[src/rtl/store_unit.sv]
// store_unit: byte/halfword/word store engine driving a simple rd/wr memory port.
// Latches a store request and checks alignment. It then issues the memory write,
// or a read followed by a write when read-modify-write is enabled. Every wait on
// mem_ready is bounded by WAIT_MAX cycles.
// Build option: define STORE_RMW_EN to make sb/sh read the word first and write
// back a merged full word (mem_be=1111). Without it, sb/sh use partial byte enables.
//
// state | meaning
// IDLE  | waiting for start, busy=0
// CHECK | decode latched opcode, check alignment
// READ  | (STORE_RMW_EN only) mem_rd held until mem_ready or timeout
// WRITE | mem_wr held until mem_ready or timeout
// FIN   | done pulse, err valid
module store_unit #(
  parameter int WAIT_MAX = 15
) (
  input  logic        clk,
  input  logic        rst,
  input  logic        start,
  input  logic [5:0]  opcode,
  input  logic [31:0] addr,
  input  logic [31:0] din,
  output logic [31:0] mem_addr,
  output logic        mem_rd,
  output logic        mem_wr,
  output logic [3:0]  mem_be,
  output logic [31:0] mem_wdata,
  input  logic [31:0] mem_rdata,
  input  logic        mem_ready,
  output logic        busy,
  output logic        done,
  output logic [1:0]  err
);

  localparam logic [5:0] OP_SW = 6'b101011;
  localparam logic [5:0] OP_SH = 6'b101001;
  localparam logic [5:0] OP_SB = 6'b101000;

  localparam logic [1:0] ERR_OK  = 2'b00;
  localparam logic [1:0] ERR_MIS = 2'b01;
  localparam logic [1:0] ERR_TO  = 2'b10;

  // The wait counter is loaded with WAIT_MAX-1 and runs down to 0, so the strobe
  // stays high for exactly WAIT_MAX cycles before the access is abandoned.
  localparam int CW = (WAIT_MAX > 1) ? $clog2(WAIT_MAX) : 1;

  typedef enum logic [2:0] {
    IDLE,
    CHECK,
`ifdef STORE_RMW_EN
    READ,
`endif
    WRITE,
    FIN
  } state_t;

  state_t      r_state;
  state_t      w_next;
  logic [5:0]  r_opcode;
  logic [31:0] r_addr;
  logic [31:0] r_din;
  logic [1:0]  r_err;
  logic [CW-1:0] r_wait;

  logic        w_is_sw;
  logic        w_is_sh;
  logic        w_is_sb;
  logic        w_valid_op;
  logic        w_misaligned;
  logic [3:0]  w_lane_be;
  logic [31:0] w_rep_data;
  logic [3:0]  w_wr_be;
  logic [31:0] w_wr_data;
  logic        w_latch;
  logic        w_load_wait;
  logic        w_dec_wait;
  logic        w_err_set;
  logic [1:0]  w_err_val;
  logic        w_access;

  assign w_is_sw    = (r_opcode == OP_SW);
  assign w_is_sh    = (r_opcode == OP_SH);
  assign w_is_sb    = (r_opcode == OP_SB);
  assign w_valid_op = w_is_sw | w_is_sh | w_is_sb;
  assign w_misaligned = (w_is_sh & r_addr[0]) | (w_is_sw & (r_addr[1:0] != 2'b00));

  // Byte lanes touched by the store and the source data replicated into every lane.
  always_comb begin
    w_lane_be  = 4'b0000;
    w_rep_data = 32'h0;
    if (w_is_sw) begin
      w_lane_be  = 4'b1111;
      w_rep_data = r_din;
    end else if (w_is_sh) begin
      w_lane_be  = r_addr[1] ? 4'b1100 : 4'b0011;
      w_rep_data = {2{r_din[15:0]}};
    end else if (w_is_sb) begin
      w_lane_be  = 4'b0001 << r_addr[1:0];
      w_rep_data = {4{r_din[7:0]}};
    end
  end

`ifdef STORE_RMW_EN
  logic [31:0] r_rdata;
  logic        w_cap_rdata;
  logic [31:0] w_merge;

  // Merge the fetched word with the new bytes; lanes outside the store keep memory data.
  always_comb begin
    w_merge = 32'h0;
    for (int i = 0; i < 4; i++) begin
      w_merge[8*i +: 8] = w_lane_be[i] ? w_rep_data[8*i +: 8] : r_rdata[8*i +: 8];
    end
  end

  assign w_wr_be   = 4'b1111;
  assign w_wr_data = w_is_sw ? r_din : w_merge;

  // Capture read data when the READ access completes.
  always_ff @(posedge clk or posedge rst) begin
    if (rst) begin
      r_rdata <= 32'h0;
    end else if (w_cap_rdata) begin
      r_rdata <= mem_rdata;
    end
  end
`else
  logic w_unused_rdata;
  assign w_unused_rdata = ^mem_rdata;
  assign w_wr_be   = w_lane_be;
  assign w_wr_data = w_rep_data;
`endif

  // State register.
  always_ff @(posedge clk or posedge rst) begin
    if (rst) begin
      r_state <= IDLE;
    end else begin
      r_state <= w_next;
    end
  end

  // Next-state decode, strobes and datapath controls.
  always_comb begin
    w_next      = r_state;
    w_latch     = 1'b0;
    w_load_wait = 1'b0;
    w_dec_wait  = 1'b0;
    w_err_set   = 1'b0;
    w_err_val   = ERR_OK;
    mem_rd      = 1'b0;
    mem_wr      = 1'b0;
`ifdef STORE_RMW_EN
    w_cap_rdata = 1'b0;
`endif
    case (r_state)
      IDLE: begin
        if (start) begin
          w_latch = 1'b1;
          w_next  = CHECK;
        end
      end
      CHECK: begin
        w_load_wait = 1'b1;
        if (!w_valid_op) begin
          w_next    = FIN;
          w_err_set = 1'b1;
          w_err_val = ERR_OK;
        end else if (w_misaligned) begin
          w_next    = FIN;
          w_err_set = 1'b1;
          w_err_val = ERR_MIS;
`ifdef STORE_RMW_EN
        end else if (!w_is_sw) begin
          w_next = READ;
`endif
        end else begin
          w_next = WRITE;
        end
      end
`ifdef STORE_RMW_EN
      READ: begin
        mem_rd = 1'b1;
        if (mem_ready) begin
          w_cap_rdata = 1'b1;
          w_load_wait = 1'b1;
          w_next      = WRITE;
        end else if (r_wait == '0) begin
          w_next    = FIN;
          w_err_set = 1'b1;
          w_err_val = ERR_TO;
        end else begin
          w_dec_wait = 1'b1;
        end
      end
`endif
      WRITE: begin
        mem_wr = 1'b1;
        if (mem_ready) begin
          w_next    = FIN;
          w_err_set = 1'b1;
          w_err_val = ERR_OK;
        end else if (r_wait == '0) begin
          w_next    = FIN;
          w_err_set = 1'b1;
          w_err_val = ERR_TO;
        end else begin
          w_dec_wait = 1'b1;
        end
      end
      FIN: begin
        w_next = IDLE;
      end
      default: begin
        w_next = IDLE;
      end
    endcase
  end

  // Request latch, wait counter and completion status.
  always_ff @(posedge clk or posedge rst) begin
    if (rst) begin
      r_opcode <= 6'h0;
      r_addr   <= 32'h0;
      r_din    <= 32'h0;
      r_wait   <= '0;
      r_err    <= ERR_OK;
    end else begin
      if (w_latch) begin
        r_opcode <= opcode;
        r_addr   <= addr;
        r_din    <= din;
        r_err    <= ERR_OK;
      end
      if (w_load_wait) begin
        r_wait <= CW'(WAIT_MAX - 1);
      end else if (w_dec_wait) begin
        r_wait <= r_wait - CW'(1);
      end
      if (w_err_set) begin
        r_err <= w_err_val;
      end
    end
  end

  assign w_access  = mem_rd | mem_wr;
  assign mem_addr  = {r_addr[31:2], 2'b00};
  assign mem_be    = mem_wr ? w_wr_be : (w_access ? 4'b1111 : 4'b0000);
  assign mem_wdata = mem_wr ? w_wr_data : 32'h0;
  assign busy      = (r_state != IDLE);
  assign done      = (r_state == FIN);
  assign err       = r_err;

endmodule

[config.mk]
export PLATFORM = ihp-sg13g2
export DESIGN_NAME = store_unit
export DESIGN_NICKNAME = d
export VERILOG_FILES = /design/src/rtl/store_unit.sv
export SDC_FILE = /design/constraint.sdc
export NUM_CORES = 1
export LEC_CHECK = 0
export BUFFER_PORTS_ARGS = -buffer_cell sg13g2_buf_2
export CORE_MARGIN = 18
export CORE_UTILIZATION = 31
export DETAILED_ROUTE_END_ITERATION = 8
export GPL_TIMING_DRIVEN = 0
export PLACE_DENSITY = 0.6
export SLEW_MARGIN = 10
export SYNTH_ARGS = -nofsm -noshare
export SYNTH_HDL_FRONTEND = slang
export SYNTH_SLANG_ARGS = --single-unit
[constraint.sdc]
create_clock -name clk -period 2.35 [get_ports clk]
set_clock_uncertainty 0.15 [all_clocks]
set_input_delay 0.3525 -clock clk [delete_from_list [all_inputs] [get_ports clk]]
set_output_delay 0.3525 -clock clk [all_outputs]
set_load 0.01 [all_outputs]
# After elaboration in Yosys (flattened, before gate mapping)

Cells that the tools add are included.

Add/subtract/negate cells: 1
Multipliers: 0
Div/mod/pow operators: 0
Magnitude comparators: 0
Equal/unequal tests: 8
Shifts and indexed selects: 1
Muxes and demuxes: 36
Bitwise gates (word level): 5
Reduce and logical (&&, ||, !) cells: 7

Operators by type and width:

| kind                                                               | count |
|---|---|
| 32-bit two-way mux                                                 | 4 |
| 4-bit two-way mux                                                  | 7 |
| 6-bit == test, second input constant                               | 3 |
| 1-bit two-way mux                                                  | 15 |
| 3-bit two-way mux                                                  | 3 |
| 3-bit one-hot mux with 3 select lines                              | 1 |
| 2-bit two-way mux                                                  | 4 |
| 3-bit by 2-bit == test with 1-bit output, second input constant    | 2 |
| 2-bit nonzero test                                                 | 3 |
| 4-bit zero test                                                    | 1 |
| 2-bit one-hot mux with 2 select lines                              | 1 |
| 1-bit by 2-bit << shifter with 4-bit output, first input constant  | 1 |
| 4-bit by 1-bit subtractor with 4-bit output, second input constant | 1 |
| 3-bit by 1-bit == test with 1-bit output, second input constant    | 1 |
| 3-bit zero test                                                    | 1 |
| 3-bit != test, second input constant                               | 1 |
| 1-bit OR                                                           | 3 |
| 3-bit nonzero test                                                 | 1 |
| 1-bit AND                                                          | 2 |
| 2-bit != test, second input constant                               | 1 |
| 1-bit one-hot mux with 2 select lines                              | 1 |
| 2-bit AND reduction                                                | 1 |

Flip-flop bits (word level): 79
Latch bits: 0
Bits in writable memories: 0
Memory bits (read-only): 0
Input port bits: 106
Output and inout port bits: 74
Word-level logic and storage cells: 64
Memories kept: 0

# Longest topological paths before layout

Gate-level depths: netlist of the first run.

Depth after elaboration: 7
Gate-level depth with buffers: 7
Depth with buffers taken out: 5

# Worst setup path before layout of the first run

Ideal clock, no wire load.

Path type: register to output
From: register r_state[0]
To: output mem_wdata[0]
Arrival: 0.904 ns
Data required time: 1.847 ns
Slack: 0.943 ns
Cell stages (with the launch flop): 8
Path buffers: 2
Cells stage by stage: dfrbpq_1 buf_8 nand2b_2 buf_8 inv_8 nand3_1 nor2b_2 and2_1

Longest elaborated chain between the ends: 3

Ends and longest elaborated chain:

| element                                  | line | source |
|---|---|---|
| start: declaration                       | 57   | `state_t r_state;` |
| start signal: assignment                 | 139  | `r_state <= w_next;` |
| 3-bit by 2-bit == test with 1-bit output | 156  | `case (r_state)` |
| 1-bit two-way mux                        | 156  |  |
| via mem_wr                               | 25   | `output logic mem_wr,` |
| 32-bit two-way mux                       | 249  | `assign mem_wdata = mem_wr ? w_wr_data : 32'h0;` |
| end: declaration                         | 27   | `output logic [31:0] mem_wdata,` |

The timed path passes the listed nets, and every way through them passes these cells.

# Worst setup path after layout of the first run

From: register r_state[0]
To: output mem_wdata[0]

Longest elaborated chain between the ends: 3

Ends and longest elaborated chain:

| element                                  | line |
|---|---|
| 3-bit by 2-bit == test with 1-bit output | 156 |
| 1-bit two-way mux                        | 156 |
| 32-bit two-way mux                       | 249 |

No other way between the ends.

==> results of run 1 <==
critical path, stage by stage, from the launching register on:
cell,delay [ps]
dfrbpq_1,180
buf_8,80
buf_1,130
nand2b_2,140
buf_8,100
inv_8,30
nand3_1,260
nor2b_2,120
buf_8,110
and2_1,90
buf_2,90
final cells by class:
cell class	instances	area [µm²]	area share, %
inverters	9	61.7	0.675
plain buffers	51	459	5.02
tie cells	3	21.8	0.238
flip-flops and latches	78	3820	41.8
repair buffers	175	1550	16.9
clock inverters	2	10.9	0.119
multi-input cells	192	2470	27.0
clock buffers	17	749	8.20
cell families (layout without fill, tap and decap cells):
| family | count (synthesis) | count (layout) | share of synthesized area [%] |
|---|---|---|---|
| and+or+nand+nor | 75 | 75 | 9.47 |
| DFF | 78 | 78 | 56.0 |
| buffers and inverters | 60 | 254 | 7.64 |
| AOI/OAI and AO/OA | 39 | 39 | 5.97 |
| other | 1 | 3 | 0.106 |
| muxes | 78 | 78 | 20.8 |
per-stage QoR:
step / area (µm²) / setup TNS, ps / hold WS [ps] / cells
CTS: 9120 / 0 / 74.7 / 526
global placement: 8140 / -21490 / 147 / 477
detailed placement: 8360 / 0 / 154 / 507
global route: 9140 / 0 / 58.4 / 527
finish: 9140 / 0 / 95.7 / 527
floorplan: 6830 / 0 / 129 / 333
state kept, by name, indices dropped and copies added (netlist names):
register	count
r_addr	32
r_din	32
r_wait	4
r_opcode	6
r_state	2
err	2
where the power goes:
| part | total (W) | switching, W | internal, W |
|---|---|---|---|
| logic | 0.00157 | 0.000642 | 0.000928 |
| registers | 0.00293 | 0.000269 | 0.00266 |
| clock network | 0.00145 | 0.000431 | 0.00102 |
| total | 0.00596 | 0.00134 | 0.00461 |
synthesized netlist by cell type, types with 4 or more instances:
master    instances
dfrbpq_1         78
mux2_1           78
buf_1            39
nor2_1           30
a22oi_1          26
and2_1           11
inv_1             8
nand2b_1          8
buf_4             7
nor3_1            7
o21ai_1           6
a21oi_1           5
nand2_1           4
cells in the final DEF (no fill, tap or decap), types with 4 or more instances in the layout:
cell type,netlist,layout
a21oi_1,5,5
a22oi_1,26,26
and2_1,11,11
buf_1,39,69
buf_16,0,16
buf_2,3,147
buf_4,7,7
buf_8,2,4
dfrbpq_1,78,78
inv_1,8,10
mux2_1,78,78
nand2_1,4,4
nand2b_1,8,8
nor2_1,30,30
nor3_1,7,7
o21ai_1,6,6
layer usage:
metal | global-route usage (%) | part of all wire, %
Metal5 | 0 | 0
Metal4 | 0 | 0.57
Metal3 | 11.2 | 48
Metal2 | 15.1 | 51
timing repair:
| action | CTS | global route |
|---|---|---|
| setup buffers | 0 | 1 |
| hold endpoints to repair | 0 | 0 |
| endpoints found under the setup margin | 0 | 8 |
worst min path at each step:
stage	startpoint	endpoint	slack [ps]	cells after the start
floorplan	r_wait[3]	r_wait[3]	130	2
global placement	r_wait[3]	r_wait[3]	150	2
global route	din[12]	r_din[12]	60	2
finish	din[2]	r_din[2]	100	2
CTS	din[14]	r_din[14]	70	2
detailed placement	err[0]	err[0]	150	1
==> run metrics, run 1 <==
final worst setup slack 221 ps; DR DRC count 0; routed wl Metal4 93 µm; Metal3 WL 7.79 mm; Reg clk slew, reported paths 30 ps; capture point of the worst path mem_wdata[0]; Synth Register Bits 78; core outline area 0.0212 mm²; critical path arrival 1630 ps; Final Hold Viols 0; post_cts resized 0; final WL 16.2 mm; largest net degree at the start of global routing 17; max-slew violation count 0; Tcrit/Tclk final 90.6%; Final ANT Viol Nets 0; Reg2Reg Depth 9; H-tree lvl count 4; Cell Rows 38; worst-margin pin slew around 320 ps; dpl hpwl between 10 and 15 mm; TAP cells 0; Worst slew margin 87.2%; fill cell count 1304; pins over their fanout limit 1; Avg WL per Cell 30.7 µm; nets 633; Mapped Avg Cell Area 20.6 µm²; Yosys top cell area share 56.0%; Max-Cap Viols 0; TritonCTS clock tree built; routed vias 2919; Worst IR Drop VDD 6.35 mV; DIE HEIGHT 184 µm; Syn Std Cell Area 0.00682 mm²; Starting Density 32.1%; ys flop type dfrbpq_1; CP startpoint kind flip-flop; first-pass GRT wire length 23.8 mm; synthesized instance count 331; GPL Wtd Cong 0.571; Routed Metal2 length 8.29 mm; RSZ-0062 raised after global routing false; share of layout cells above drive strength 1 33.6%; RR Startpoint r_state[0]; die area 0.0340 mm²; Hold-fix buffers, CTS 0; CTS Buffer Depth 2; path type of the worst min-delay path in2reg; Yosys top cell by area dfrbpq_1; Vias/cell 5.54; Port Buffer Count 144; Synth-to-Final Area Change 34.1%; Max Fclk 470 MHz; antenna violations before repair 0; distinct cell type count of the synthesized netlist 28; clk root buf buf_8; die width 184 µm; global route overflow 0; sequential-to-total area share from yosys stat roughly 56%; Pwr Density 652 mW/mm²; final setup violation count 0; Design Power about 0.0060 W; vias in the first global route 3279; critical path endpoint category output pin; Sink Count 78; CP max FO 8; worst skew pair latency 290 ps; Initial DRT Pass Iterations 4; Setup CP Type reg2out; outcome finished, violations left; yosys warns 1; diode count 0; critical path required time 1850 ps; initial DRC count 101; Period minus WS final 2130 ps; num ports 180; Tot GR Track Use 6.48%; register-to-register path setup slack ~700 ps; Post-Place Setup Slack a little over 400 ps; Worst Setup SP r_state[0]; TritonCTS buffer count 17; Post-Route Utilization 43.0%; failing checks max-fanout violations; leakage power 821 nW; Area contributors post-synth dfrbpq_1 (56%), mux2_1 (21%), buf_1 (4.2%); r2r endpoint r_din[7]
Power figures use the tool's default switching activity.
==> run 2: changes to the inputs <==
--- a/config.mk
+++ b/config.mk
@@ -5,12 +5,13 @@
 export SDC_FILE = /design/constraint.sdc
 export NUM_CORES = 1
 export LEC_CHECK = 0
+export ABC_AREA = 1
 export BUFFER_PORTS_ARGS = -buffer_cell sg13g2_buf_2
 export CORE_MARGIN = 18
 export CORE_UTILIZATION = 31
 export DETAILED_ROUTE_END_ITERATION = 8
 export GPL_TIMING_DRIVEN = 0
-export PLACE_DENSITY = 0.6
+export PLACE_DENSITY = 0.59
 export SLEW_MARGIN = 10
 export SYNTH_ARGS = -nofsm -noshare
 export SYNTH_HDL_FRONTEND = slang
==> run 2 against run 1 <==
Effect of this change: the flow still finishes with violations (max-fanout violations); setup slack got worse by 69 ps; global-route usage rose by 0.48 points; synthesized cell count rose by 20%; sequential cell count did not move; critical path depth fell by 1; wire length rose by 9.4%; utilization fell by 1.1 points; worst hold slack got worse by 11 ps; count of clock-buffer cells in the layout did not move.
==> run metrics, run 2 <==
num ports 180 (unchanged); Synth-to-Final Area Change 33.6%; Worst slew margin 85.6% (-1.5 points); dpl hpwl 14.5 mm (+9.4%); Seq pwr share 50.1% (+0.8 points); RSZ-0062 raised after global routing false; critical path required time 1850 ps (about the same); die width 185 µm (+0.45%); internal power 0.00439 W (-4.8%); yosys warns 1 (unchanged); Finished Cell Area 0.00921 mm² (+0.77%); nets 700 (+11%); Tcrit/Tclk final 93.5% (+2.9 points); Avg WL per Cell 29.8 µm (-2.9%); Comb pwr share 24.4% (-2.0 points); failing checks max-fanout violations; Worst IR Drop VDD 7.40 mV (+17%); Final ANT Viol Nets 0 (unchanged); hold path endpoint r_din[4]; TritonCTS clock tree built; distinct cell type count of the synthesized netlist 23 (-18%); Vias/cell 5.40 (-2.5%); DIE HEIGHT 185 µm (+0.45%); critical path endpoint category output pin; clock share of power 25.5% (+1.1 points); H-tree lvl count 4 (unchanged); TritonCTS buffer count 17 (unchanged); routed vias 3209 (+9.9%); commonest non-fill, non-tap cells in the layout buf_2 (151), dfrbpq_1 (78), buf_1 (71); core outline area 0.0219 mm² (+3.3%); Sink Count 78 (unchanged); Port Buffer Count 144 (unchanged); clk root buf buf_8; first-pass GRT wire length 25.8 mm (+8.2%); Max Fclk 455 MHz (-3.1%); final setup violation count 0 (unchanged); non-filler cells, final 594 (+13%); Area contributors post-synth dfrbpq_1 (55%), mux2_1 (14%), nand2_1 (6.8%); path type of the worst min-delay path in2reg; Mapped Avg Cell Area 17.4 µm² (-16%); hold path depth 3 (+1); routed wl Metal4 155 µm (+67%); Cell Rows 39 (+2.6%); Metal3 WL 8.63 mm (+11%); r2r endpoint r_din[31]; antenna violations before repair 0 (unchanged); worst hold start din[4]; Initial DRT Pass Iterations 4 (unchanged); fill cell count 1363 (+4.5%); Pwr Density 621 mW/mm² (-4.8%); largest net degree at the start of global routing 17 (unchanged); Switching Fraction 23.2% (+0.63 points); final WL 17.7 mm (+9.4%); Tot GR Track Use 6.96% (+0.48 points); max-slew violation count 0 (unchanged); CP max FO 8 (unchanged); Largest regs r_addr x32, r_din x32, r_opcode x6; sequential-to-total area share from yosys stat 55.4% (-0.63 points); vias in the first global route 3525 (+7.5%); Synth Register Bits 78 (unchanged); Reg2Reg Depth 7 (-2); leakage power 858 nW (+4.6%); initial DRC count 136 (+35%); ys flop type dfrbpq_1; share of layout cells above drive strength 1 30.3% (-3.3 points); placed cell count 574 (+13%); Routed Metal2 length 8.91 mm (+7.6%); global route overflow 0 (unchanged); Psw 0.00133 W (-1.3%); diode count 0 (unchanged); CP startpoint kind flip-flop; Reg clk slew, reported paths 30 ps (about the same); Post-Route Utilization 42.0% (-1.1 points); Period minus WS final 2200 ps (+68.7 ps); most numerous cell in the Yosys netlist dfrbpq_1; Syn Std Cell Area 0.00689 mm² (+1.1%); GPL Wtd Cong 0.543 (-5.0%); CTS Buffer Depth 2 (unchanged); Commonest cells post-synth dfrbpq_1 (78), nand2_1 (65), mux2_1 (55); RR Startpoint r_state[0]; Yosys top cell by area dfrbpq_1; Setup CP Type reg2out; die area 0.0343 mm² (+0.90%); worst skew pair latency 290 ps (about the same); placed cell area 0.00844 mm² (+1.0%); TAP cells 0 (unchanged); critical path arrival 1700 ps (+70 ps); register-to-register path setup slack 760 ps (+60 ps); DR DRC count 0 (unchanged); synthesized instance count 397 (+20%); outcome finished, violations left; Starting Density 31.4% (-0.68 points); most common cell after layout, fill and taps aside buf_2; pins over their fanout limit 1 (unchanged); worst-margin pin slew 360 ps (+37.9 ps); Max-Cap Viols 0 (unchanged); Final Hold Viols 0 (unchanged); Yosys top cell area share 55.4% (-0.63 points)
[run 2: changes by cell type in the layout (fill, tap and decap cells not counted), sizes merged, moves of 8 or more]
cell    change
a21oi      +26
inv        +20
nor2       +14
a22oi      -25
nand3      +11
and2       -11
nand2      +64
mux2       -22
nand2b      -8
[run 2: critical path, cell delays in order (launching register included)]
cell and delay [ps]:
dfrbpq_1 200, inv_1 50, nor2_2 60, buf_1 180
inv_1 120, buf_1 200, buf_1 140, buf_1 190
nor3_1 140, buf_2 130
[run 2: metrics by stage]
stage	hold slack [ps]	TNS, ps	total power [W]	worst slack, ps
detailed placement	135	0	0.00428	278
CTS	70.9	0	0.00576	104
global placement	129	-27260	0.00419	-375
finish	84.9	0	0.00572	152
global route	60.1	0	0.00599	14.7
floorplan	116	0	0.00370	285
[run 2: what timing repair did]
item | 4_1_cts | 5_1_grt
pin swaps | 1 | 0
setup buffers | 1 | 0
hold buffers | 0 | 0
gates resized for setup | 0 | 2
setup endpoints to repair | 5 | 8
gates cloned | 0 | 0
[run 2: power by group through the flow]
stage               logic [W]  registers (W)  clock network [W]
floorplan            0.000885        0.00282                  0
global placement      0.00132        0.00287                  0
detailed placement    0.00141        0.00287                  0
CTS                   0.00141        0.00286            0.00148
global route          0.00154        0.00291            0.00153
finish                0.00140        0.00286            0.00146
[run 2: worst max path at each step]
stage                start  slack [ps]             to
2_1_floorplan          rst         290         err[0]
3_3_place_gp           rst        -380     r_addr[27]
3_5_place_dp   r_opcode[1]         280  mem_wdata[29]
4_1_cts        r_opcode[1]         100  mem_wdata[29]
5_1_grt         r_state[1]          10  mem_wdata[15]
6_report        r_state[1]         150   mem_wdata[6]
[run 2: cell families after synthesis]
family | Yosys count | synth area share [%]
and+or+nand+nor | 147 | 16.8
AOI/OAI and AO/OA | 38 | 5.03
muxes | 56 | 14.8
buffers and inverters | 77 | 7.92
other | 1 | 0.105
DFF | 78 | 55.4
[run 2: per-layer routing]
layer   track usage (%)  vias to the layer above  part of all wire, %
Metal5                0                        -                    0
Metal4           0.0788                        0                 0.88
Metal3             12.1                       26                   49
Metal2             16.0                     1467                   50
Metal1                -                     1716                    -
[run 2: area by class of cell]
| cell class | instances | area [µm²] | area share, % |
|---|---|---|---|
| Clock inverter | 2 | 10.9 | 0.118 |
| Clock buffer | 17 | 749 | 8.13 |
| Buffer | 48 | 383 | 4.16 |
| Tie cell | 3 | 21.8 | 0.236 |
| Inverter | 29 | 165 | 1.79 |
| Timing Repair Buffer | 176 | 1540 | 16.7 |
| Sequential cell | 78 | 3820 | 41.5 |
| Multi-Input combinational cell | 241 | 2520 | 27.4 |
==> run 3: changes to the inputs <==
--- a/config.mk
+++ b/config.mk
@@ -5,13 +5,13 @@
 export SDC_FILE = /design/constraint.sdc
 export NUM_CORES = 1
 export LEC_CHECK = 0
-export ABC_AREA = 1
 export BUFFER_PORTS_ARGS = -buffer_cell sg13g2_buf_2
 export CORE_MARGIN = 18
 export CORE_UTILIZATION = 31
 export DETAILED_ROUTE_END_ITERATION = 8
 export GPL_TIMING_DRIVEN = 0
-export PLACE_DENSITY = 0.59
+export PLACE_DENSITY = 0.6
+export RECOVER_POWER = 25
 export SLEW_MARGIN = 10
 export SYNTH_ARGS = -nofsm -noshare
 export SYNTH_HDL_FRONTEND = slang
==> constraint.sdc (replaced) <==
create_clock -name clk -period 2.5 [get_ports clk]
set_clock_uncertainty 0.15 [all_clocks]
set_input_delay 0.375 -clock clk [delete_from_list [all_inputs] [get_ports clk]]
set_output_delay 0.375 -clock clk [all_outputs]
set_load 0.01 [all_outputs]
==> run 3 against run 2 <==
Effect of this change: the run still ends with max-fanout violations unresolved; count of clock-buffer cells in the layout stayed put; sequential share of layout area is 0.44 points higher; first-iteration DRC count is 18% lower; worst hold slack better by 34 ps; wire length is 8.7% lower; final area is 1.0% lower; utilization is 0.93 points higher; sequential power is 3% lower; die area is 0.89% lower; global-route usage is 0.48 points lower; combinational power is 5% higher; critical path depth stayed put; critical path type unchanged; critical endpoint is now mem_wdata[0].
==> run metrics, run 3 (synthesis gave the netlist of run 1 again) <==
initial DRC count 112 (-18%); H-tree lvl count 4 (unchanged); Initial DRT Pass Iterations 4 (unchanged); failing checks max-fanout violations; most common cell after layout, fill and taps aside buf_2; CP startpoint kind flip-flop; placed cell count 507 (-12%); capture point of the worst path mem_wdata[0]; TritonCTS clock tree built; register-to-register path setup slack 850 ps (+90 ps); critical path endpoint category output pin; Starting Density 32.1% (+0.68 points); Final Hold Viols 0 (unchanged); Worst IR Drop VDD 5.97 mV (-19%); final WL 16.2 mm (-8.7%); Worst Setup SP r_state[0]; TAP cells 0 (unchanged); global route overflow 0 (unchanged); path type of the worst min-delay path in2reg; commonest non-fill, non-tap cells in the layout buf_2 (146), mux2_1 (78), dfrbpq_1 (78); pins over their fanout limit 1 (unchanged); largest net degree at the start of global routing 17 (unchanged); outcome finished, violations left; Sink Count 78 (unchanged); Max-Cap Viols 0 (unchanged); Max Fclk 440 MHz; Cell Rows 38 (-2.6%); clk root buf buf_8; Hold-fix buffers, CTS 0 (unchanged); worst skew pair latency 290 ps (about the same); vias in the first global route 3279 (-7.0%); Period minus WS final 2270 ps; CP max FO 8 (unchanged); Pwr Density 614 mW/mm² (-1.1%); Reg clk slew, reported paths 30 ps (about the same); non-filler cells, final 526 (-11%); Tcrit/Tclk final 90.9%; core outline area 0.0212 mm² (-3.2%); Synth-to-Final Area Change 33.7% (about the same); Avg WL per Cell 30.7 µm (+3.1%); post_cts resized 0 (unchanged); dpl hpwl 13.3 mm (-8.6%); hold slack 119 ps (+34.0 ps); Post-Place Setup Slack 534 ps (+256 ps); Reg2Reg Depth 9 (+2); DIE HEIGHT 184 µm (-0.45%); Final ANT Viol Nets 0 (unchanged); number of post-CTS setup repair buffers 0 (-1); die width 184 µm (-0.45%); diode count 0 (unchanged); final setup violation count 0 (unchanged); RSZ-0062 raised after global routing false; routed vias 2917 (-9.1%); share of layout cells above drive strength 1 33.3% (+3.0 points); antenna violations before repair 0 (unchanged); max-slew violation count 0 (unchanged); num ports 180 (unchanged); r2r endpoint r_din[7]; critical path arrival 1750 ps (+50 ps); first-pass GRT wire length 23.8 mm (-7.6%); Largest regs r_addr x32, r_din x32, r_opcode x6; nets 632 (-9.7%); Setup CP Type reg2out; Vias/cell 5.55 (+2.7%); CTS Buffer Depth 2 (unchanged); RR Startpoint r_state[0]; Post-Route Utilization 42.9% (+0.93 points); Port Buffer Count 144 (unchanged); critical path required time 1980 ps (+130 ps); die area 0.0340 mm² (-0.89%); GPL Wtd Cong 0.571 (+5.2%); leakage power 821 nW (-4.3%); Worst slew margin 86.7% (+1.0 points); Design Power 0.00559 W (-2.1%); Tot GR Track Use 6.48% (-0.48 points); TritonCTS buffer count 17 (unchanged); final worst setup slack 226 ps (+74.3 ps); DR DRC count 0 (unchanged); worst-margin pin slew 334 ps (-25.8 ps)
-- run 3: changes by cell type in the layout (fill, tap and decap cells not counted), sizes merged, moves of 3 or more --
cell	delta
nor2	-14
nand3	-11
inv	-20
a21oi	-26
nor2b	-3
mux2	+22
nand2	-64
nor3	-3
and2	+11
nand2b	+8
a22oi	+25
-- run 3: per-layer routing --
| metal | wire (µm) | share of wire, % | vias to the layer above | GRT usage, % |
|---|---|---|---|---|
| Metal1 | - | - | 1576 | - |
| Metal2 | 8230 | 51 | 1303 | 15.1 |
| Metal3 | 7750 | 48 | 38 | 11.2 |
| Metal4 | 188 | 1.2 | 0 | 0 |
| Metal5 | 0 | 0 | - | 0 |
-- run 3: area by class of cell --
cell class | instances | area, µm²
Buffer | 51 | 459
Sequential cell | 78 | 3820
Fill cell | 1305 | 12100
Clock inverter | 2 | 10.9
Inverter | 9 | 61.7
Multi-Input combinational cell | 192 | 2470
Timing Repair Buffer | 174 | 1520
Clock buffer | 17 | 749
Tie cell | 3 | 21.8
-- run 3: worst min path at each step --
| stage | start | slack [ps] | cells past startpoint | end |
|---|---|---|---|---|
| detailed placement | err[0] | 150 | 1 | err[0] |
| global route | din[12] | 80 | 2 | r_din[12] |
| finish | din[14] | 120 | 2 | r_din[14] |
| global placement | r_wait[3] | 150 | 2 | r_wait[3] |
| CTS | din[14] | 100 | 2 | r_din[14] |
| floorplan | r_wait[3] | 130 | 2 | r_wait[3] |
-- run 3: power by group --
group | internal (W) | total, W | switching, W
clock network | 0.000958 | 0.00136 | 0.000403
registers | 0.00250 | 0.00276 | 0.000252
logic | 0.000870 | 0.00147 | 0.000604
-- run 3: metrics by stage --
stage	area [µm²]	TNS, ps
2_1_floorplan	6830	0
3_3_place_gp	8140	-11540
3_5_place_dp	8360	0
4_1_cts	9120	0
5_1_grt	9120	0
6_report	9120	0
-- run 3: worst max-delay path, stage by stage, from the launching register on --
cell and delay [ps]:
dfrbpq_1 180, buf_8 80, buf_1 130, nand2b_2 140
buf_8 100, inv_8 30, nand3_1 270, nor2b_2 280
and2_1 150, buf_2 90
